This design was run with a modified .lib file in place of the original IHP SG13G2 PDK's. Gate delays, capacitances and power were changed (see the excerpt below), so these are not the results of the original IHP SG13G2. The PDK's .lef, .gds and wire RC files are unchanged.

===== src/rtl/serial_alu_seq_if.sv =====
// Request/response bundle for the bit-serial add/sub sequencer.
// The decoder drives the master side; the ALU sits on the slave side.
interface serial_alu_seq_if #(
  parameter int WIDTH = 8
);
  logic             start;
  logic             sub;
  logic [WIDTH-1:0] a;
  logic [WIDTH-1:0] b;
  logic             ready;
  logic             busy;
  logic             done;
  logic [WIDTH-1:0] result;
  logic             flag_c;
  logic             flag_v;
  logic             flag_z;

  modport master (
    output start, sub, a, b,
    input  ready, busy, done, result, flag_c, flag_v, flag_z
  );

  modport slave (
    input  start, sub, a, b,
    output ready, busy, done, result, flag_c, flag_v, flag_z
  );
endinterface


===== src/rtl/serial_alu_seq.sv =====
// Bit-serial add/subtract: one full_adder cell time-shared over WIDTH cycles,
// LSB first, with the carry held in a flop between bits.
module full_adder (
  input  logic a,
  input  logic b,
  input  logic cin,
  output logic sum,
  output logic cout
);
  assign sum  = a ^ b ^ cin;
  assign cout = (a & b) | (cin & (a ^ b));
endmodule

module serial_alu_seq #(
  parameter int WIDTH = 8
) (
  input  logic              clk,
  input  logic              rst_n,
  serial_alu_seq_if.slave   bus
);
  localparam int CW = $clog2(WIDTH);

  localparam logic [1:0] IDLE = 2'd0;
  localparam logic [1:0] RUN  = 2'd1;
  localparam logic [1:0] DONE = 2'd2;

  logic [1:0]       r_state;
  logic [WIDTH-1:0] r_a_sr;
  logic [WIDTH-1:0] r_b_sr;
  logic [WIDTH-1:0] r_res_sr;
  logic             r_carry;
  logic [CW-1:0]    r_cnt;
  logic [WIDTH-1:0] r_result;
  logic             r_flag_c;
  logic             r_flag_v;
  logic             r_flag_z;

  logic             w_sum;
  logic             w_cout;
  logic             w_last;
  logic [WIDTH-1:0] w_res_next;

  full_adder u_fa (
    .a    (r_a_sr[0]),
    .b    (r_b_sr[0]),
    .cin  (r_carry),
    .sum  (w_sum),
    .cout (w_cout)
  );

  assign w_last     = (r_cnt == CW'(WIDTH - 1));
  assign w_res_next = {w_sum, r_res_sr[WIDTH-1:1]};

  always_ff @(posedge clk) begin
    if (!rst_n) begin
      r_state  <= IDLE;
      r_a_sr   <= '0;
      r_b_sr   <= '0;
      r_res_sr <= '0;
      r_carry  <= 1'b0;
      r_cnt    <= '0;
      r_result <= '0;
      r_flag_c <= 1'b0;
      r_flag_v <= 1'b0;
      r_flag_z <= 1'b0;
    end else begin
      case (r_state)
        IDLE: begin
          if (bus.start) begin
            // Subtraction is A + ~B + 1: invert B here, carry-in of 1 below.
            r_a_sr  <= bus.a;
            r_b_sr  <= bus.sub ? ~bus.b : bus.b;
            r_carry <= bus.sub;
            r_cnt   <= '0;
            r_state <= RUN;
          end
        end
        RUN: begin
          r_res_sr <= w_res_next;
          r_carry  <= w_cout;
          r_a_sr   <= r_a_sr >> 1;
          r_b_sr   <= r_b_sr >> 1;
          r_cnt    <= r_cnt + 1'b1;
          if (w_last) begin
            // r_carry here is the carry into the MSB, so V = cin_msb ^ cout.
            r_result <= w_res_next;
            r_flag_c <= w_cout;
            r_flag_v <= r_carry ^ w_cout;
            r_flag_z <= (w_res_next == '0);
            r_state  <= DONE;
          end
        end
        DONE:    r_state <= IDLE;
        default: r_state <= IDLE;
      endcase
    end
  end

  assign bus.ready  = (r_state == IDLE);
  assign bus.busy   = (r_state == RUN);
  assign bus.done   = (r_state == DONE);
  assign bus.result = r_result;
  assign bus.flag_c = r_flag_c;
  assign bus.flag_v = r_flag_v;
  assign bus.flag_z = r_flag_z;
endmodule

===== src/flat_wrapper.sv =====
// flat-port wrapper written by rule: the top's interface ports become plain ports
module serial_alu_seq_flat 
#(
  parameter int WIDTH = 8
)
  (clk, rst_n, bus_start, bus_sub, bus_a, bus_b, bus_ready, bus_busy, bus_done, bus_result, bus_flag_c, bus_flag_v, bus_flag_z);
  serial_alu_seq_if #(.WIDTH(WIDTH)) bus_i ();
  input  logic clk;
  input  logic rst_n;
  input wire logic [$bits(bus_i.start)-1:0] bus_start;
  input wire logic [$bits(bus_i.sub)-1:0] bus_sub;
  input wire logic [$bits(bus_i.a)-1:0] bus_a;
  input wire logic [$bits(bus_i.b)-1:0] bus_b;
  output wire logic [$bits(bus_i.ready)-1:0] bus_ready;
  output wire logic [$bits(bus_i.busy)-1:0] bus_busy;
  output wire logic [$bits(bus_i.done)-1:0] bus_done;
  output wire logic [$bits(bus_i.result)-1:0] bus_result;
  output wire logic [$bits(bus_i.flag_c)-1:0] bus_flag_c;
  output wire logic [$bits(bus_i.flag_v)-1:0] bus_flag_v;
  output wire logic [$bits(bus_i.flag_z)-1:0] bus_flag_z;
  assign bus_i.start = bus_start;
  assign bus_i.sub = bus_sub;
  assign bus_i.a = bus_a;
  assign bus_i.b = bus_b;
  assign bus_ready = bus_i.ready;
  assign bus_busy = bus_i.busy;
  assign bus_done = bus_i.done;
  assign bus_result = bus_i.result;
  assign bus_flag_c = bus_i.flag_c;
  assign bus_flag_v = bus_i.flag_v;
  assign bus_flag_z = bus_i.flag_z;
  serial_alu_seq #(.WIDTH(WIDTH)) u_core (.clk(clk), .rst_n(rst_n), .bus(bus_i));
endmodule

===== config.mk =====
export PLATFORM = ihp-sg13g2
export DESIGN_NAME = serial_alu_seq_flat
export DESIGN_NICKNAME = d
export VERILOG_FILES = /design/src/rtl/serial_alu_seq_if.sv /design/src/rtl/serial_alu_seq.sv /design/src/flat_wrapper.sv
export SDC_FILE = /design/constraint.sdc
export NUM_CORES = 1
export LEC_CHECK = 0
export ABC_AREA = 0
export ABC_CLOCK_PERIOD_IN_PS = 2200
export BUFFER_PORTS_ARGS = -buffer_cell sg13g2_buf_2
export CORE_MARGIN = 20
export CORE_UTILIZATION = 60
export DETAILED_ROUTE_END_ITERATION = 10
export HOLD_SLACK_MARGIN = 0.12
export LIB_FILES = /design/modified/sg13g2_stdcell_typ_1p20V_25C.lib
export PLACE_DENSITY = 0.87
export SYNTH_ARGS = -nofsm -noshare
export SYNTH_HDL_FRONTEND = slang
export SYNTH_HIERARCHICAL = 1
export SYNTH_SLANG_ARGS = --single-unit

===== constraint.sdc =====
create_clock -name clk -period 2.2 [get_ports clk]
set_clock_uncertainty 0.1 [all_clocks]
set_input_delay 0.22 -clock clk [delete_from_list [all_inputs] [get_ports clk]]
set_output_delay 0.22 -clock clk [all_outputs]
set_load 0.03 [all_outputs]

===== ihp-sg13g2_excerpts/config.mk =====
# Excerpt of ihp-sg13g2/config.mk
# A value set with ?= is a default, which the design's own settings replace.
export DONT_USE_CELLS += \
sg13g2_lgcp_1 \
sg13g2_sighold \
sg13g2_slgcp_1 \
sg13g2_dfrbp_2
export CORE_MARGIN ?= 17.5
export PLACE_DENSITY ?= 0.65
export MIN_ROUTING_LAYER    ?= Metal2
export MAX_ROUTING_LAYER    ?= Metal5

===== ihp-sg13g2_excerpts/tech.lef =====
# Excerpt of ihp-sg13g2/lef/sg13g2_tech.lef
LAYER Metal2
  TYPE ROUTING ;
  DIRECTION VERTICAL ;
  PITCH 0.48 ;
  WIDTH 0.20 ;
END Metal2
LAYER Metal3
  TYPE ROUTING ;
  DIRECTION HORIZONTAL ;
  PITCH 0.42 ;
  WIDTH 0.20 ;
END Metal3
LAYER Metal4
  TYPE ROUTING ;
  DIRECTION VERTICAL ;
  PITCH 0.48 ;
  WIDTH 0.20 ;
END Metal4
LAYER Metal5
  TYPE ROUTING ;
  DIRECTION HORIZONTAL ;
  PITCH 0.42 ;
  WIDTH 0.20 ;
END Metal5
# Excerpt of ihp-sg13g2/lef/sg13g2_stdcell.lef
SITE CoreSite
  CLASS CORE ;
  SIZE 0.48 BY 3.78 ;
END CoreSite

===== ihp-sg13g2_excerpts/setRC.tcl =====
# Excerpt of ihp-sg13g2/setRC.tcl
# kohm/um and pF/um, for estimates until the routed wires are extracted.
set_layer_rc -layer Metal2 -resistance 2.53519E-03 -capacitance 1.69121E-04
set_layer_rc -layer Metal3 -resistance 1.54329E-03 -capacitance 1.82832E-04
set_layer_rc -layer Metal4 -resistance 6.31424E-04 -capacitance 1.66454E-04
set_layer_rc -layer Metal5 -resistance 6.84051E-04 -capacitance 8.57431E-05
set_wire_rc -signal -resistance 2.07259E-03 -capacitance 1.73072E-04
set_wire_rc -clock -resistance 2.48603E-03 -capacitance 1.44812E-04

===== ihp-sg13g2_excerpts/modified/cells.lib =====
/* Modified .lib (not the original IHP SG13G2 values) */
/* Excerpt of the modified library that the flow read. Cells: for some kinds of gate, the type with
   the most instances after synthesis of the first run. It also covers part of the worst setup path
   after layout of the first run. Delay tables are given for some arcs of that path, cut to the rows
   and columns near its slews and loads. Further tables are examples, with their first few index
   points only. Other cells, attributes and tables are omitted. */
/* /design/modified/sg13g2_stdcell_typ_1p20V_25C.lib (modified) */
library (sg13g2_stdcell_typ_1p20V_25C) {
  delay_model : table_lookup;
  capacitive_load_unit (1,pf);
  leakage_power_unit : "1pW";
  time_unit : "1ns";
  voltage_unit : "1V";
  input_threshold_pct_fall : 50;
  input_threshold_pct_rise : 50;
  nom_voltage : 1.2;
  output_threshold_pct_fall : 50;
  output_threshold_pct_rise : 50;
  slew_lower_threshold_pct_fall : 20;
  slew_lower_threshold_pct_rise : 20;
  slew_upper_threshold_pct_fall : 80;
  slew_upper_threshold_pct_rise : 80;
  power_lut_template (POWER_7x7ds1) {
    variable_1 : input_transition_time;
    variable_2 : total_output_net_capacitance;
  }
  lu_table_template (TIMING_DELAY_7x7ds1) {
    variable_1 : input_net_transition;
    variable_2 : total_output_net_capacitance;
  }
  power_lut_template (passive_POWER_7x1ds1) {
    variable_1 : input_transition_time;
  }
  cell (sg13g2_a21oi_1) {
    area : 9.072;
    cell_leakage_power : 164.847;
    pin (Y) {
      direction : "output";
      function : "!((A1*A2)+B1)";
      max_capacitance : 0.3;
      timing () {
        related_pin : "A2";
        timing_sense : negative_unate;
        timing_type : combinational;
        cell_fall (TIMING_DELAY_7x7ds1) {
          index_1 ("0.174, 0.3294");
          index_2 ("0.001, 0.0234");
          values ( \
            "0.165535, 0.376341", \
            "0.213193, 0.472875" \
          );
        }
      }
      internal_power () {
        related_pin : "B1";
        rise_power (POWER_7x7ds1) {
          index_1 ("0.0186, 0.0966");
          index_2 ("0.001, 0.0234");
          values ( \
            "0.00123468, 0.00148102", \
            "0.00120195, 0.00134401" \
          );
        }
      }
    }
    pin (A1) {
      direction : "input";
      capacitance : 0.00310434;
    }
    pin (A2) {
      direction : "input";
      capacitance : 0.00314097;
    }
    pin (B1) {
      direction : "input";
      capacitance : 0.00296464;
    }
  }
  cell (sg13g2_and3_1) {
    area : 12.7008;
    cell_leakage_power : 341.722;
    pin (X) {
      direction : "output";
      function : "(A*B*C)";
      max_capacitance : 0.3;
      timing () {
        related_pin : "A";
        timing_sense : positive_unate;
        timing_type : combinational;
        cell_rise (TIMING_DELAY_7x7ds1) {
          index_1 ("0.0186, 0.0966, 0.174");
          index_2 ("0.001, 0.0234");
          values ( \
            "0.160023, 0.294604", \
            "0.216626, 0.352116", \
            "0.257831, 0.396054" \
          );
        }
      }
    }
    pin (A) {
      direction : "input";
      capacitance : 0.00281465;
    }
    pin (B) {
      direction : "input";
      capacitance : 0.002791;
    }
    pin (C) {
      direction : "input";
      capacitance : 0.00279995;
    }
  }
  cell (sg13g2_buf_1) {
    area : 7.2576;
    pin (X) {
      direction : "output";
      function : "A";
      max_capacitance : 0.3;
      timing () {
        related_pin : "A";
        timing_sense : positive_unate;
        timing_type : combinational;
        cell_fall (TIMING_DELAY_7x7ds1) {
          index_1 ("0.0966, 0.174, 0.3294, 0.6408");
          index_2 ("0.001, 0.0234, 0.039, 0.0648");
          values ( \
            "0.114545, 0.190462, 0.237294, 0.314264", \
            "0.141264, 0.219042, 0.266019, 0.343194", \
            "0.177852, 0.260749, 0.3076, 0.38486", \
            "0.226018, 0.317944, 0.364842, 0.441919" \
          );
        }
      }
    }
    pin (A) {
      direction : "input";
      capacitance : 0.00196915;
    }
  }
  cell (sg13g2_buf_8) {
    area : 23.5872;
    cell_leakage_power : 1142.94;
    pin (X) {
      direction : "output";
      function : "A";
      max_capacitance : 2.4;
    }
    pin (A) {
      direction : "input";
      capacitance : 0.00745223;
    }
  }
  cell (sg13g2_dfrbpq_1) {
    area : 48.9888;
    cell_leakage_power : 658.566;
    pin (Q) {
      direction : "output";
      function : "IQ";
      max_capacitance : 0.3;
      timing () {
        related_pin : "CLK";
        timing_sense : non_unate;
        timing_type : rising_edge;
        cell_rise (TIMING_DELAY_7x7ds1) {
          index_1 ("0.0186, 0.0966");
          index_2 ("0.039, 0.0648");
          values ( \
            "0.437039, 0.555624", \
            "0.500171, 0.618166" \
          );
        }
      }
    }
    pin (CLK) {
      direction : "input";
      capacitance : 0.00293586;
      internal_power () {
        rise_power (passive_POWER_7x1ds1) {
          index_1 ("0.0186, 0.0966");
          values ( \
            "0.0102735, 0.00991427" \
          );
        }
      }
    }
    pin (D) {
      direction : "input";
      capacitance : 0.0015048;
    }
    pin (RESET_B) {
      direction : "input";
      capacitance : 0.00539186;
    }
    ff (IQ,IQN) {
      clear : "RESET_B'";
      clocked_on : "CLK";
      next_state : "D";
    }
  }
  cell (sg13g2_inv_1) {
    area : 5.4432;
    cell_leakage_power : 131.047;
    pin (Y) {
      direction : "output";
      function : "!(A)";
      max_capacitance : 0.3;
      timing () {
        related_pin : "A";
        timing_sense : negative_unate;
        timing_type : combinational;
        cell_rise (TIMING_DELAY_7x7ds1) {
          index_1 ("0.0186, 0.0966");
          index_2 ("0.001, 0.0234, 0.039");
          values ( \
            "0.0329035, 0.135835, 0.205019", \
            "0.0637334, 0.203806, 0.275747" \
          );
        }
      }
    }
    pin (A) {
      direction : "input";
      capacitance : 0.00332624;
    }
  }
  cell (sg13g2_mux2_1) {
    area : 18.144;
    cell_leakage_power : 541.946;
    pin (X) {
      direction : "output";
      function : "(!S*A0)+(S*A1)";
      max_capacitance : 0.3;
      timing () {
        related_pin : "A0";
        timing_sense : positive_unate;
        timing_type : combinational;
        cell_rise (TIMING_DELAY_7x7ds1) {
          index_1 ("0.0186, 0.0966, 0.174");
          index_2 ("0.001, 0.0234");
          values ( \
            "0.108867, 0.206182", \
            "0.157805, 0.255578", \
            "0.191107, 0.290111" \
          );
        }
      }
    }
    pin (A0) {
      direction : "input";
      capacitance : 0.00264152;
    }
    pin (A1) {
      direction : "input";
      capacitance : 0.00274038;
    }
    pin (S) {
      direction : "input";
      capacitance : 0.00479779;
    }
  }
  cell (sg13g2_nand2_1) {
    area : 7.2576;
    cell_leakage_power : 151.117;
    pin (Y) {
      direction : "output";
      function : "!(A*B)";
      max_capacitance : 0.3;
    }
    pin (A) {
      direction : "input";
      capacitance : 0.00291479;
    }
    pin (B) {
      direction : "input";
      capacitance : 0.0030079;
    }
  }
  cell (sg13g2_nand4_1) {
    area : 10.8864;
    pin (Y) {
      direction : "output";
      function : "!(A*B*C*D)";
      max_capacitance : 0.3;
      timing () {
        related_pin : "C";
        timing_sense : negative_unate;
        timing_type : combinational;
        cell_fall (TIMING_DELAY_7x7ds1) {
          index_1 ("0.0966, 0.174, 0.3294");
          index_2 ("0.001, 0.0234");
          values ( \
            "0.128953, 0.353135", \
            "0.150998, 0.385199", \
            "0.183562, 0.442789" \
          );
        }
      }
    }
    pin (A) {
      direction : "input";
      capacitance : 0.00289974;
    }
    pin (B) {
      direction : "input";
      capacitance : 0.00304044;
    }
    pin (C) {
      direction : "input";
      capacitance : 0.00305936;
    }
    pin (D) {
      direction : "input";
      capacitance : 0.00302933;
    }
  }
  cell (sg13g2_nor2_1) {
    area : 7.2576;
    cell_leakage_power : 178.286;
    pin (Y) {
      direction : "output";
      function : "!(A+B)";
      max_capacitance : 0.3;
      timing () {
        related_pin : "A";
        timing_sense : negative_unate;
        timing_type : combinational;
        cell_rise (TIMING_DELAY_7x7ds1) {
          index_1 ("0.0186, 0.0966, 0.174");
          index_2 ("0.001, 0.0234");
          values ( \
            "0.0532738, 0.219605", \
            "0.0833255, 0.259131", \
            "0.0996544, 0.293619" \
          );
        }
      }
    }
    pin (A) {
      direction : "input";
      capacitance : 0.00301027;
    }
    pin (B) {
      direction : "input";
      capacitance : 0.00288987;
    }
  }
  cell (sg13g2_o21ai_1) {
    area : 9.072;
    cell_leakage_power : 182.362;
    pin (Y) {
      direction : "output";
      function : "!((A1+A2)*B1)";
      max_capacitance : 0.3;
      timing () {
        related_pin : "A2";
        timing_sense : negative_unate;
        timing_type : combinational;
        cell_rise (TIMING_DELAY_7x7ds1) {
          index_1 ("0.0966, 0.174, 0.3294");
          index_2 ("0.001, 0.0234");
          values ( \
            "0.139757, 0.400667", \
            "0.172582, 0.456004", \
            "0.219938, 0.558872" \
          );
        }
      }
      internal_power () {
        related_pin : "B1";
        rise_power (POWER_7x7ds1) {
          index_1 ("0.0186, 0.0966, 0.174");
          index_2 ("0.001, 0.0234");
          values ( \
            "0.00117378, 0.00152972", \
            "0.00106748, 0.00136613", \
            "0.00117025, 0.00126587" \
          );
        }
      }
    }
    pin (A1) {
      direction : "input";
      capacitance : 0.00374242;
    }
    pin (A2) {
      direction : "input";
      capacitance : 0.00370807;
    }
    pin (B1) {
      direction : "input";
      capacitance : 0.00356269;
    }
  }
  cell (sg13g2_tiehi) {
    area : 7.2576;
    cell_leakage_power : 85.9378;
    pin (L_HI) {
      direction : "output";
      function : "1";
    }
  }
  cell (sg13g2_xor2_1) {
    area : 14.5152;
    cell_leakage_power : 388.116;
    pin (X) {
      direction : "output";
      function : "(A^B)";
      max_capacitance : 0.3;
      timing () {
        related_pin : "A";
        timing_sense : non_unate;
        timing_type : combinational;
        cell_rise (TIMING_DELAY_7x7ds1) {
          index_1 ("0.0186, 0.0966");
          index_2 ("0.001, 0.0234, 0.039");
          values ( \
            "0.0792804, 0.2574, 0.379395", \
            "0.117908, 0.302085, 0.424476" \
          );
        }
      }
    }
    pin (A) {
      direction : "input";
      capacitance : 0.00683687;
    }
    pin (B) {
      direction : "input";
      capacitance : 0.00611138;
    }
  }
}

(results with the modified .lib)
Word-level counts from Yosys, hierarchy flattened
Index checks and enable logic that the tools add are counted.
{"block": "word_totals", "word_cells": 41, "inputBits": 20, "output_inout_bits": 14, "register_bits": 41}
{"block": "op_classes", "addsub": 1, "bitwise": 7, "n_mux": 12, "eq_ne": 5, "reduce_logical": 6}
{"operator": "one-hot mux 8 bit (2 select lines)", "n": 2}
{"operator": "2-to-1 mux 8 bit", "n": 3}
{"operator": "zero test 8 bit", "n": 1}
{"operator": "inverter 8 bit", "n": 1}
{"operator": "one-hot mux 3 bit (2 select lines)", "n": 1}
{"operator": "AND reduction 2 bit", "n": 3}
{"operator": "2-to-1 mux 2 bit", "n": 2}
{"operator": "one-hot mux 2 bit (2 select lines)", "n": 1}
{"operator": "adder 3 x 1 -> 3 bit (second input constant)", "n": 1}
{"operator": "== test 3 bit (second input constant)", "n": 1}
{"operator": "2-to-1 mux 3 bit", "n": 1}
{"operator": "XOR 1 bit", "n": 3}
{"operator": "bitwise AND 1 bit", "n": 2}
{"operator": "== test 2 x 1 -> 1 bit (second input constant)", "n": 1}
{"operator": "== test 2 bit (second input constant)", "n": 1}
{"operator": "zero test 2 bit", "n": 1}
{"operator": "!= test 2 x 1 -> 1 bit (second input constant)", "n": 1}
{"operator": "!= test 2 bit (second input constant)", "n": 1}
{"operator": "one-hot mux 1 bit (2 select lines)", "n": 1}
{"operator": "nonzero test 2 bit", "n": 1}
{"operator": "2-to-1 mux 1 bit", "n": 1}
{"operator": "OR 1 bit", "n": 1}

Longest topological paths before layout
Gate-level depths: netlist of the first run.
{"block": "depth", "ltp_word": 4, "depth_mapped": 7, "ltp_nobuf": 5}

Cells and area by module
The synthesis of the first run kept the hierarchy.
{"mod": "serial_alu_seq", "area_each_um2": 3568.5, "seq_area_each_um2": 1959.6, "instances": 1, "cells_per_inst": 209}
{"mod": "full_adder", "area_each_um2": 52.6, "seq_area_each_um2": 0.0, "instances": 1, "cells_per_inst": 5}

Worst setup path after synthesis of the first run
Ideal clock, no wire load.
{"block": "synth_path", "kind": "flip-flop to flip-flop", "startpoint": "register u_core.r_state[0]", "endpoint": "register u_core.r_result[5], in the netlist u_core/bus.result[5]", "t_arrival_ns": 1.150, "period_less_slack_ns": 1.490, "t_required_ns": 1.861, "slack_ns": 0.710, "path_buffers": 2, "setup_time_ns": 0.239, "stages_incl_launch_ff": 6, "cell_sequence": "dfrbpq_1 > buf_8 > nand4_1 > buf_4 > o21ai_1 > a21oi_1"}
{"block": "synth_between", "elab_chain_cells": 2}
{"item": "from (decl)", "line_no": "serial_alu_seq.sv:27", "source": "logic [1:0] r_state;"}
{"item": "from (signal assigned)", "line_no": "serial_alu_seq.sv:56", "source": "r_state <= IDLE;"}
{"item": "from (signal assigned)", "line_no": "serial_alu_seq.sv:75", "source": "r_state <= RUN;"}
{"item": "from (signal assigned)", "line_no": "serial_alu_seq.sv:90", "source": "r_state <= DONE;"}
{"item": "== test 2 x 1 -> 1 bit", "line_no": "serial_alu_seq.sv:67", "source": "case (r_state)"}
{"item": "AND reduction 2 bit (no line)"}
{"item": "to (signal assigned)", "line_no": "serial_alu_seq.sv:86", "source": "r_result <= w_res_next;"}
{"item": "to (decl)", "line_no": "serial_alu_seq.sv:33", "source": "logic [WIDTH-1:0] r_result;"}
Every way passes these cells.
A chain may end at the register's enable or synchronous reset.

Worst setup path after layout of the first run
Same ends and word-level chain as after synthesis.

Use of the excerpt's cells after synthesis of the first run
{"cell_type": "dfrbpq_1", "n": 40, "area_um2": 1959.6}
{"cell_type": "a21oi_1", "n": 33, "area_um2": 299.4}
{"cell_type": "nand2_1", "n": 33, "area_um2": 239.5}
{"cell_type": "o21ai_1", "n": 28, "area_um2": 254.0}
{"cell_type": "nor2_1", "n": 10, "area_um2": 72.6}
{"cell_type": "xor2_1", "n": 9, "area_um2": 130.6}
{"cell_type": "inv_1", "n": 9, "area_um2": 49.0}
{"cell_type": "buf_8", "n": 4, "area_um2": 94.3}
{"cell_type": "buf_1", "n": 4, "area_um2": 29.0}
{"cell_type": "mux2_1", "n": 2, "area_um2": 36.3}
{"cell_type": "and3_1", "n": 1, "area_um2": 12.7}
{"cell_type": "nand4_1", "n": 1, "area_um2": 10.9}
{"cell_type": "tiehi", "n": 1, "area_um2": 7.3}
{"cell_type": "types not in the excerpt (17)", "n": 39, "area_um2": 426.0}
{"cell_type": "total", "n": 214, "area_um2": 3621.2}

Cell delays on the worst setup path of the routed design of the first run
Loads are pin plus wire capacitance. Wire resistance can move a delay away from a plain table lookup.
{"block": "layout_launch", "kind": "flip-flop to flip-flop", "launch_clk_at_ns": 0.3107}
{"cell_type": "dfrbpq_1", "arc": "CLK -> Q", "edge_in_out": "rise -> rise", "input_wire_delay_ns": 0.0000, "input_slew_ns": 0.0620, "output_load_pF": 0.0392, "arc_delay_ns": 0.4727}
{"cell_type": "nand4_1", "arc": "C -> Y", "edge_in_out": "rise -> fall", "input_wire_delay_ns": 0.0004, "input_slew_ns": 0.2700, "output_load_pF": 0.0087, "arc_delay_ns": 0.2570}
{"cell_type": "buf_1", "arc": "A -> X", "edge_in_out": "fall -> fall", "input_wire_delay_ns": 0.0001, "input_slew_ns": 0.1797, "output_load_pF": 0.0220, "arc_delay_ns": 0.2155}
{"cell_type": "buf_1", "arc": "A -> X", "edge_in_out": "fall -> fall", "input_wire_delay_ns": 0.0003, "input_slew_ns": 0.1054, "output_load_pF": 0.0381, "arc_delay_ns": 0.2375}
{"cell_type": "o21ai_1", "arc": "A2 -> Y", "edge_in_out": "fall -> rise", "input_wire_delay_ns": 0.0008, "input_slew_ns": 0.1655, "output_load_pF": 0.0090, "arc_delay_ns": 0.2692}
{"cell_type": "a21oi_1", "arc": "A2 -> Y", "edge_in_out": "rise -> fall", "input_wire_delay_ns": 0.0001, "input_slew_ns": 0.2180, "output_load_pF": 0.0026, "arc_delay_ns": 0.1947}
{"block": "layout_capture", "t_arrival_ns": 1.9590, "t_required_ns": 2.1799, "slack_ns": 0.2208}

(results with the modified .lib)
==> metrics, run 1 <==
status finished, final reports clean; Vias 1702; DRC 0; Well Taps 0; Max Transition Viols Final 0; Slowest cell on crit path dfrbpq_1; gr ovfl total 0; Synth warnings 5; Setup crit start kind flop; first-pass GRT wire length 10.45 mm; Critical Path Sink u_core/bus.result[5]; Cell variety after synth 30; Setup violations, final 0; Die X 117.7 µm; initial antenna violation count 0; Syn Inst Count 214; CP endpoint kind flop; footprint of the multi-input gates 1403 µm²; setup tns final 0 ns; Hold Path Class input port to flop; layout cell share with drive strength beyond 1 0.1672; worst-margin pin slew 0.3607 ns; Buffers on Ports 33; GPL Wtd Cong 0.4803; max-fanout violation count 0; post-route ant nets 0; DRT Pass-1 Iters 4; synthesized area per cell 16.92 µm²; Ant. Diodes 0; most frequent CP cell buf_1; min cycle time layout 1.979 ns; commonest cells after routing, fill and taps aside 40 x dfrbpq_1, 40 x tiehi, 33 x buf_2, 33 x nand2_1, 33 x a21oi_1; Setup CP Type flop to flop; core area 5550 µm²; Power Total 1.345 mW; Worst-path clk slew 0.06 ns; Fin. Hold Viols 0; leakage 146.2 nW; max frequency 0.5053 GHz; clock latency on the worst-skew pair 0.31 ns; Max-Cap Viols 0; vias in the first global route 1677; Netlist Area Pre-Place 3622 µm²; simple-gate share of the synthesized area 0.1408; R2R setup slack 0.22 ns; complex-gate fraction of the synthesized area 0.1908; Via density 5.580; CP Launch Point u_core/r_state[0]; Fillers 242; slowest stage delay, CP 0.47 ns; WL final 6.500 mm; main combinational cell family by area after synthesis compound AO/OA/AOI/OAI gates; total CTS buffers 9; Reg-to-Reg Start u_core/r_state[0]; Reg area 1960 µm²; sequential share of the synthesized area 0.5411; peak supply drop 2712 µV; wire per inst 21.31 µm; Crit Path Max Fanout 8; largest net degree at the start of global routing 9; Cell Chain, Critical Path nand4_1 -> buf_1 -> buf_1 -> o21ai_1 -> a21oi_1; CTS tree done; GRT Resource Usage Total 0.06872; Num Clock Sinks 40; Tcrit/Tclk final 0.8996; Clock Tree Root buf_4; CTS max path bufs 2; DR iter-0 viols 92; required time of the critical path 2.18 ns; detailed placement HPWL 4.791 mm; R2R Path End u_core/bus.result[5]; RSZ-0062 raised after global routing false; P per Cell Area 307.3 nW/µm²; post-synthesis mux area share 0.01002; Area Overhead vs Synth 20.79%; NumNets Final 327; io pins 34; relative slew slack 0.8561; die height 117.7 µm; H-Tree Depth 3; Critical Path AT 1.96 ns; post-synthesis xor/xnor area fraction 0.04409; Initial Util 0.6525; Rows 19; Seq cells post-synth 40; Worst R2R Path Depth 5; die area 13850 µm²
## Yosys cell counts, drive strengths merged
cell type	count	area share
a21o	1	0.0040
a21oi	34	0.087
a22oi	10	0.030
and2	1	0.0025
and3	1	0.0035
buf	14	0.054
dfrbpq	40	0.54
inv	11	0.018
mux2	2	0.010
nand2	34	0.069
nand2b	2	0.0050
nand3	2	0.0050
nand3b	1	0.0035
nand4	1	0.0030
nor2	12	0.026
nor2b	2	0.0050
nor3	4	0.012
nor4	2	0.0060
o21ai	28	0.070
tiehi	1	0.0020
xnor2	2	0.0080
xor2	9	0.036
## layout make-up
class                      instances  area share
tie                               40     0.06636
timing repair buffer              57      0.1207
inverter                          11     0.01452
clock buffer                       9     0.02986
sequential                        40      0.4479
multi-input combinational        148      0.3206
## worst min-delay path by stage
stage,startpoint,endpoint,cells after the start
after floorplan,bus_a[5],u_core/r_a_sr[5],2
after global placement,u_core/bus.flag_z,u_core/bus.flag_z,2
after detailed placement,u_core/bus.flag_z,u_core/bus.flag_z,2
after CTS,rst_n,u_core/r_a_sr[7],3
after global routing,rst_n,u_core/r_a_sr[7],3
final,rst_n,u_core/r_a_sr[7],3
## timing repair
action,CTS,global route
resized for setup,0,1
hold endpoints to repair,6,0
setup endpoints to repair,0,1
setup buffers,0,0
hold buffers,6,0
## metal layers
layer   part of all wire  wire (µm)  global-route usage  up-vias
Metal4             0.034        219            0.002740        0
Metal3              0.43       2784              0.1049       28
Metal1                 -          -                   -      907
Metal2              0.54       3497              0.1767      767
Metal5                 0          0                   0        -
## worst max-delay path: cells and delay by family, from the launching register on
kind / cells / cell delay (ns)
compound gates: 2 / 0.46
buf+inv: 2 / 0.46
flops: 1 / 0.47
simple gates: 1 / 0.26
## report_power, final
part | switching [mW] | total, mW | internal [mW]
sequential | 0.0153 | 0.956 | 0.941
clock | 0.155 | 0.284 | 0.128
combinational | 0.0676 | 0.105 | 0.0369
## registers in the layout, indices dropped and copies added, names as in the netlist
name and cells:
u_core/bus.result 8, u_core/bus.flag_z 1, u_core/r_carry 1, u_core/r_a_sr 8, u_core/r_res_sr 7, u_core/r_b_sr 8
u_core/bus.flag_c 1, u_core/r_state 2, u_core/r_cnt 3, u_core/bus.flag_v 1
## cells by family (layout without fill, tap and decap cells)
logic type	count (synthesis)	in the layout
XOR/XNOR	11	11
AND/OR/NAND/NOR	62	62
buffers and inverters	25	77
other	1	40
multiplexers	2	2
flip-flops	40	40
AO/OA/AOI/OAI	73	73
## stage by stage
step | hold slack, ns | setup WS (ns) | cell area [µm²] | util | std cells
global placement | 0.3716 | 0.4058 | 4140 | 0.7460 | 290
finish | 0.1863 | 0.2209 | 4375 | 0.7882 | 305
global route | 0.1655 | 0.05595 | 4375 | 0.7882 | 305
floorplan | 0.2989 | 0.7104 | 3905 | - | 253
CTS | 0.1736 | 0.1710 | 4369 | 0.7872 | 305
detailed placement | 0.3775 | 0.3373 | 4140 | 0.7460 | 290
Note: power is estimated with default switching activity, not from simulation.
==> run 2: changes to the inputs <==
MAX_ROUTING_LAYER = Metal4   (was not set)
(results with the modified .lib)
==> run 2 against run 1 <==
  * Sequential share of layout area is the same
  * Hold slack better by 0.0057 ns
  * Die area is the same
  * Register-to-register slack about the same
  * Via count hardly changed
  * Largest cell class unchanged
  * Critical path type unchanged
  * Design area stayed put
  * Final cell count unchanged
  * Sequential power hardly changed
  * Setup slack improved by 0.0069 ns
  * Non-clock buffer count unchanged
==> metrics, run 2 (synthesis results as in run 1) <==
max-fanout violation count 0 (unchanged); peak supply drop 2714 µV (was 2712 µV); Setup violations, final 0 (unchanged); internal power 1.106 mW (about the same); detailed placement HPWL 4.791 mm (unchanged); RSZ-0062 raised after global routing false (unchanged); final non-filler cell total 305 (unchanged); Critical Path Sink u_core/bus.result[5] (unchanged); Area Overhead vs Synth 20.79% (unchanged); core area 5550 µm² (unchanged); NumNets Final 327 (unchanged); Comb power frac 0.078 (about the same); Setup crit start kind flop (unchanged); total CTS buffers 9 (unchanged); required time of the critical path 2.18 ns (about the same); gr ovfl total 0 (unchanged); Clock Tree Root buf_4 (unchanged); DRC 0 (unchanged); slowest stage delay, CP 0.47 ns (about the same); Hold Path Class input port to flop (unchanged); Via density 5.577 (was 5.580); DRT Pass-1 Iters 4 (unchanged); post-route ant nets 0 (unchanged); die area 13850 µm² (unchanged); CP Launch Point u_core/r_state[0] (unchanged); largest net degree at the start of global routing 9 (unchanged); Reg-to-Reg Start u_core/r_state[0] (unchanged); GPL Wtd Cong 0.5900 (was 0.4803); die height 117.7 µm (unchanged); Die X 117.7 µm (unchanged); Tcrit/Tclk final 0.8965 (was 0.8996); Worst-path clk slew 0.06 ns (about the same); first-pass GRT wire length 10.48 mm (was 10.45 mm); CP endpoint kind flop (unchanged); clock share of power 0.210 (was 0.211); Placed Instances 290 (unchanged); CTS tree done (unchanged); R2R Path End u_core/bus.result[5] (unchanged); Post-CTS Setup Repair Bufs 0 (unchanged); P_sw 0.2369 mW (was 0.2382 mW); Min Hold Slack 0.1919 ns (was 0.1863 ns); Num Clock Sinks 40 (unchanged); Max-Cap Viols 0 (unchanged); DR iter-0 viols 99 (was 92); Max Transition Viols Final 0 (unchanged); GRT Resource Usage Total 0.09588 (was 0.06872); CTS max path bufs 2 (unchanged); Rows 19 (unchanged); clock latency on the worst-skew pair 0.31 ns (about the same); Setup CP Type flop to flop (unchanged); WL final 6.515 mm (was 6.500 mm); commonest cells after routing, fill and taps aside 40 x dfrbpq_1, 40 x tiehi, 33 x buf_2, 33 x nand2_1, 33 x a21oi_1 (unchanged); layout cell share with drive strength beyond 1 0.1672 (unchanged); Worst R2R Path Depth 5 (unchanged); R2R setup slack 0.23 ns (was 0.22 ns); Slowest cell on crit path dfrbpq_1 (unchanged); Sw Ratio 0.1764 (was 0.1771); worst-margin pin slew 0.3654 ns (was 0.3607 ns); io pins 34 (unchanged); Sequential Power Share 0.712 (was 0.711); Critical Path AT 1.95 ns (was 1.96 ns); most frequent CP cell buf_1 (unchanged); wire per inst 21.36 µm (was 21.31 µm); Well Taps 0 (unchanged); initial antenna violation count 0 (unchanged); leakage 146.2 nW (unchanged); Vias 1701 (was 1702); Fin. Hold Viols 0 (unchanged); min cycle time layout 1.972 ns (was 1.979 ns); Crit Path Max Fanout 8 (unchanged); Ant. Diodes 0 (unchanged); vias in the first global route 1689 (was 1677); H-Tree Depth 3 (unchanged); P per Cell Area 307.1 nW/µm² (was 307.3 nW/µm²); Cell Chain, Critical Path nand4_1 -> buf_1 -> buf_1 -> o21ai_1 -> a21oi_1 (unchanged); Initial Util 0.6525 (unchanged); status finished, final reports clean (unchanged); setup tns final 0 ns (unchanged); relative slew slack 0.8543 (was 0.8561); Buffers on Ports 33 (unchanged); max frequency 0.5070 GHz (was 0.5053 GHz)
[run 2: cell counts in the layout (fill, tap and decap cells not counted)]
No cell type changed its count.
[run 2: critical path, delay by kind of cell, from the launching register on]
family,cells,cell delay [ns]
compound gates,2,0.46
buf+inv,2,0.45
flops,1,0.47
simple gates,1,0.26
[run 2: metrics by stage]
step	util	cell area [µm²]	worst slack [ns]	power [mW]
2_1_floorplan	-	3905	0.7104	1.039
3_3_place_gp	0.7460	4140	0.4058	1.062
3_5_place_dp	0.7460	4140	0.3373	1.065
4_1_cts	0.7872	4369	0.1710	1.347
5_1_grt	0.7882	4375	0.05615	1.388
6_report	0.7882	4375	0.2278	1.343
[run 2: timing repair]
item                       4_1_cts  5_1_grt
hold endpoints to repair         6        0
gates resized for setup          0        1
setup endpoints to repair        0        1
hold buffers                     6        0
[run 2: layout make-up]
type                            count  area (µm²)
Fill cell                         242        1176
Clock buffer                        9       130.6
Multi-Input combinational cell    148        1403
Inverter                           11       63.50
Sequential cell                    40        1960
Tie cell                           40       290.3
Timing Repair Buffer               57       528.0
[run 2: power groups by stage]
stage          clock network [mW]  registers (mW)  logic, mW
3_5_place_dp                    0           0.970     0.0950
5_1_grt                     0.313           0.958      0.117
2_1_floorplan                   0           0.965     0.0741
4_1_cts                     0.290           0.955      0.102
3_3_place_gp                    0           0.969     0.0926
6_report                    0.283           0.956      0.104
[run 2: worst min-delay path by stage]
stage | start | endpoint | slack (ns) | cells after the start
2_1_floorplan | bus_a[5] | u_core/r_a_sr[5] | 0.30 | 2
3_3_place_gp | u_core/bus.flag_z | u_core/bus.flag_z | 0.37 | 2
3_5_place_dp | u_core/bus.flag_z | u_core/bus.flag_z | 0.38 | 2
4_1_cts | rst_n | u_core/r_a_sr[7] | 0.17 | 3
5_1_grt | rst_n | u_core/r_a_sr[7] | 0.17 | 3
6_report | rst_n | u_core/r_a_sr[7] | 0.19 | 3
[run 2: routing by layer]
layer   routed length [µm]  global-route usage
Metal5                   0                   -
Metal4                 246            0.002740
Metal2                3475              0.1767
Metal3                2793              0.1052
==> run 3: changes to the inputs <==
CORE_UTILIZATION = 61   (was 60)
MAX_ROUTING_LAYER = not set   (was Metal4)
PLACE_DENSITY = 0.88   (was 0.87)
SYNTH_HIERARCHICAL = not set   (was 1)
(results with the modified .lib)
==> run 3 against run 2 <==
  * Synthesized cell count down 7.5%
  * Clock power about the same
  * Non-clock buffer count down 8
  * Routed wire length down 6.1%
  * Register-to-register slack better by 0.07 ns
  * Sequential cell count unchanged
  * Design area up 1.7%
  * Hold slack worse by 0.053 ns
  * Fmax down 0.64%
  * Sequential power about the same
  * Via count down 12%
  * Critical endpoint is now bus_busy
==> metrics, run 3 <==
required time of the critical path 1.88 ns (was 2.18 ns); gr ovfl total 0 (unchanged); DRT Pass-1 Iters 4 (unchanged); Well Taps 0 (unchanged); DRC 0 (unchanged); Post-CTS Setup Repair Bufs 0 (unchanged); synthesized area per cell 19.12 µm² (was 16.92 µm²); Seq cells post-synth 40 (unchanged); leakage 184.0 nW (was 146.2 nW); peak supply drop 4554 µV (was 2714 µV); worst-margin pin slew 0.3554 ns (was 0.3654 ns); CTS max path bufs 2 (unchanged); Slowest cell on crit path dfrbpq_1 (unchanged); die area 14110 µm² (was 13850 µm²); Buffers on Ports 33 (unchanged); min cycle time layout 1.985 ns (was 1.972 ns); Hold Buf Count CTS 0 (was 6); WL final 6.115 mm (was 6.515 mm); P per Cell Area 304.6 nW/µm² (was 307.1 nW/µm²); io pins 34 (unchanged); HP Start rst_n (unchanged); internal power 1.121 mW (was 1.106 mW); Hold Path Class input port to flop (unchanged); Top FF cell, synth dfrbpq_1 (unchanged); Crit Path Max Fanout 7 (was 8); layout cell share with drive strength beyond 1 0.1673 (was 0.1672); GPL Wtd Cong 0.4735 (was 0.5900); core area 5915 µm² (was 5550 µm²); Ant. Diodes 0 (unchanged); Worst path top cell family by delay buffers and inverters (was flip-flops); initial antenna violation count 0 (unchanged); Commonest cells post-synth 40 x dfrbpq_1, 31 x mux2_1, 25 x and2_1 (was 40 x dfrbpq_1, 33 x a21oi_1, 33 x nand2_1); R2R Path End u_core.r_b_sr[4] (was u_core/bus.result[5]); Syn Inst Count 198 (was 214); Sequential Power Share 0.705 (was 0.712); P_sw 0.2343 mW (was 0.2369 mW); Synth warnings 1 (was 5); Rows 20 (was 19); clock share of power 0.210 (about the same); CTS tree done (unchanged); commonest cells after routing, fill and taps aside 40 x dfrbpq_1, 40 x tiehi, 34 x buf_2 (was 40 x dfrbpq_1, 40 x tiehi, 33 x buf_2, 33 x nand2_1, 33 x a21oi_1); most frequent CP cell buf_2 (was buf_1); wire per inst 21.76 µm (was 21.36 µm); post-route ant nets 0 (unchanged); R2R setup slack 0.30 ns (was 0.23 ns); Cell Chain, Critical Path nand2b_1 -> buf_2 -> inv_2 -> buf_2 (was nand4_1 -> buf_1 -> buf_1 -> o21ai_1 -> a21oi_1); RSZ-0062 raised after global routing false (unchanged); Fillers 254 (was 242); Area contributors post-synth dfrbpq_1 52%, mux2_1 15%, and2_1 6.0% (was dfrbpq_1 54%, a21oi_1 8.3%, o21ai_1 7.0%); Final Util 0.7521 (was 0.7882); CP endpoint kind output port (was flop); Setup CP Type flop to output port (was flop to flop); Num Clock Sinks 40 (unchanged); Comb power frac 0.085 (was 0.078); total CTS buffers 9 (unchanged); clock latency on the worst-skew pair 0.31 ns (about the same); most frequent cell after synthesis dfrbpq_1 (unchanged); Reg area 1960 µm² (unchanged); first-pass GRT wire length 9.662 mm (was 10.48 mm); Vias 1505 (was 1701); relative slew slack 0.8583 (was 0.8543); max-fanout violation count 0 (unchanged); Yosys top cell by area dfrbpq_1 (unchanged); Max Transition Viols Final 0 (unchanged); status finished, final reports clean (unchanged); vias in the first global route 1540 (was 1689); setup tns final 0 ns (unchanged); Worst-path clk slew 0.06 ns (about the same); Setup crit start kind flop (unchanged); Initial Util 0.6399 (was 0.6525); Worst R2R Path Depth 6 (was 5); largest net degree at the start of global routing 9 (unchanged); GRT Resource Usage Total 0.06282 (was 0.09588); Max-Cap Viols 0 (unchanged); DR iter-0 viols 68 (was 99); Setup violations, final 0 (unchanged); slowest stage delay, CP 0.40 ns (was 0.47 ns); die height 118.8 µm (was 117.7 µm); hold path depth 2 (was 3); Fin. Hold Viols 0 (unchanged); Via density 5.356 (was 5.577); WP buf/inv 3 (was 2); Die X 118.8 µm (was 117.7 µm); Clock Tree Root buf_4 (unchanged); Netlist Area Pre-Place 3785 µm² (was 3622 µm²); Area Overhead vs Synth 17.55% (was 20.79%); Reg-to-Reg Start u_core.r_state[1] (was u_core/r_state[0]); Tcrit/Tclk final 0.9022 (was 0.8965); NumNets Final 303 (was 327); max frequency 0.5038 GHz (was 0.5070 GHz); Sw Ratio 0.1729 (was 0.1764); sequential share of the synthesized area 0.5178 (was 0.5411); H-Tree Depth 3 (unchanged); detailed placement HPWL 4.836 mm (was 4.791 mm); top cell type's share of synthesized area 0.5178 (was 0.5411); footprint of the multi-input gates 1638 µm² (was 1403 µm²); post-cts resize count 0 (unchanged); Critical Path AT 1.66 ns (was 1.95 ns); Cell variety after synth 30 (unchanged); Hold Crit Endpoint u_core.bus.flag_c (was u_core/r_a_sr[7])
## run 3: worst reg2reg max path, stage by stage, from the launching register on
cell      delay (ns)
dfrbpq_1        0.36
buf_1           0.25
buf_1           0.21
or2_1           0.21
buf_1           0.24
nand3_1         0.16
o21ai_1         0.11
## run 3: final cells by class
cell class	count	share of cell area
Sequential cell	40	0.4405
Multi-Input combinational cell	141	0.3683
Timing Repair Buffer	49	0.09380
Tie cell	40	0.06525
Clock buffer	9	0.02936
Inverter	2	0.002855
## run 3: worst max-delay path by stage
stage                     slack, ns                  to               from  cells after the start
final                          0.22            bus_busy  u_core.r_state[0]                      4
after detailed placement       0.32  u_core.r_res_sr[5]  u_core.r_state[0]                      5
after CTS                      0.17            bus_busy  u_core.r_state[0]                      4
after floorplan                0.56   u_core.bus.flag_c  u_core.r_state[0]                      6
after global placement         0.43  u_core.r_res_sr[4]  u_core.r_state[0]                      5
after global routing           0.06            bus_busy  u_core.r_state[0]                      4
## run 3: logic make-up (layout without fill, tap and decap cells)
family,after synthesis,after routing,share of synthesized area
other cells,1,40,0.001918
buf+inv,16,60,0.04746
simple gates,71,71,0.1712
mux,31,31,0.1486
xor+xnor,10,10,0.03836
flops,40,40,0.5178
compound gates,29,29,0.07468
## run 3: metrics by stage
step	setup WS, ns	power [mW]	instance area, µm²	cells	hold WS (ns)
2_1_floorplan	0.5607	1.055	4068	237	0.3502
3_3_place_gp	0.4285	1.079	4318	272	0.3739
3_5_place_dp	0.3235	1.083	4318	272	0.3762
4_1_cts	0.1730	1.361	4449	281	0.1378
5_1_grt	0.05528	1.404	4449	281	0.1222
6_report	0.2151	1.355	4449	281	0.1390
## run 3: layer usage
layer | wire length, µm | vias to the layer above | global-route usage
Metal1 | - | 840 | -
Metal2 | 3780 | 644 | 0.1840
Metal4 | 73 | 2 | 0
Metal3 | 2257 | 19 | 0.08108
Metal5 | 4 | - | 0
## run 3: power groups by stage
stage	Clock (mW)	Sequential, mW	Combinational [mW]
2_1_floorplan	0	0.962	0.0935
3_3_place_gp	0	0.969	0.111
3_5_place_dp	0	0.970	0.113
4_1_cts	0.293	0.955	0.114
5_1_grt	0.321	0.956	0.127
6_report	0.285	0.955	0.115
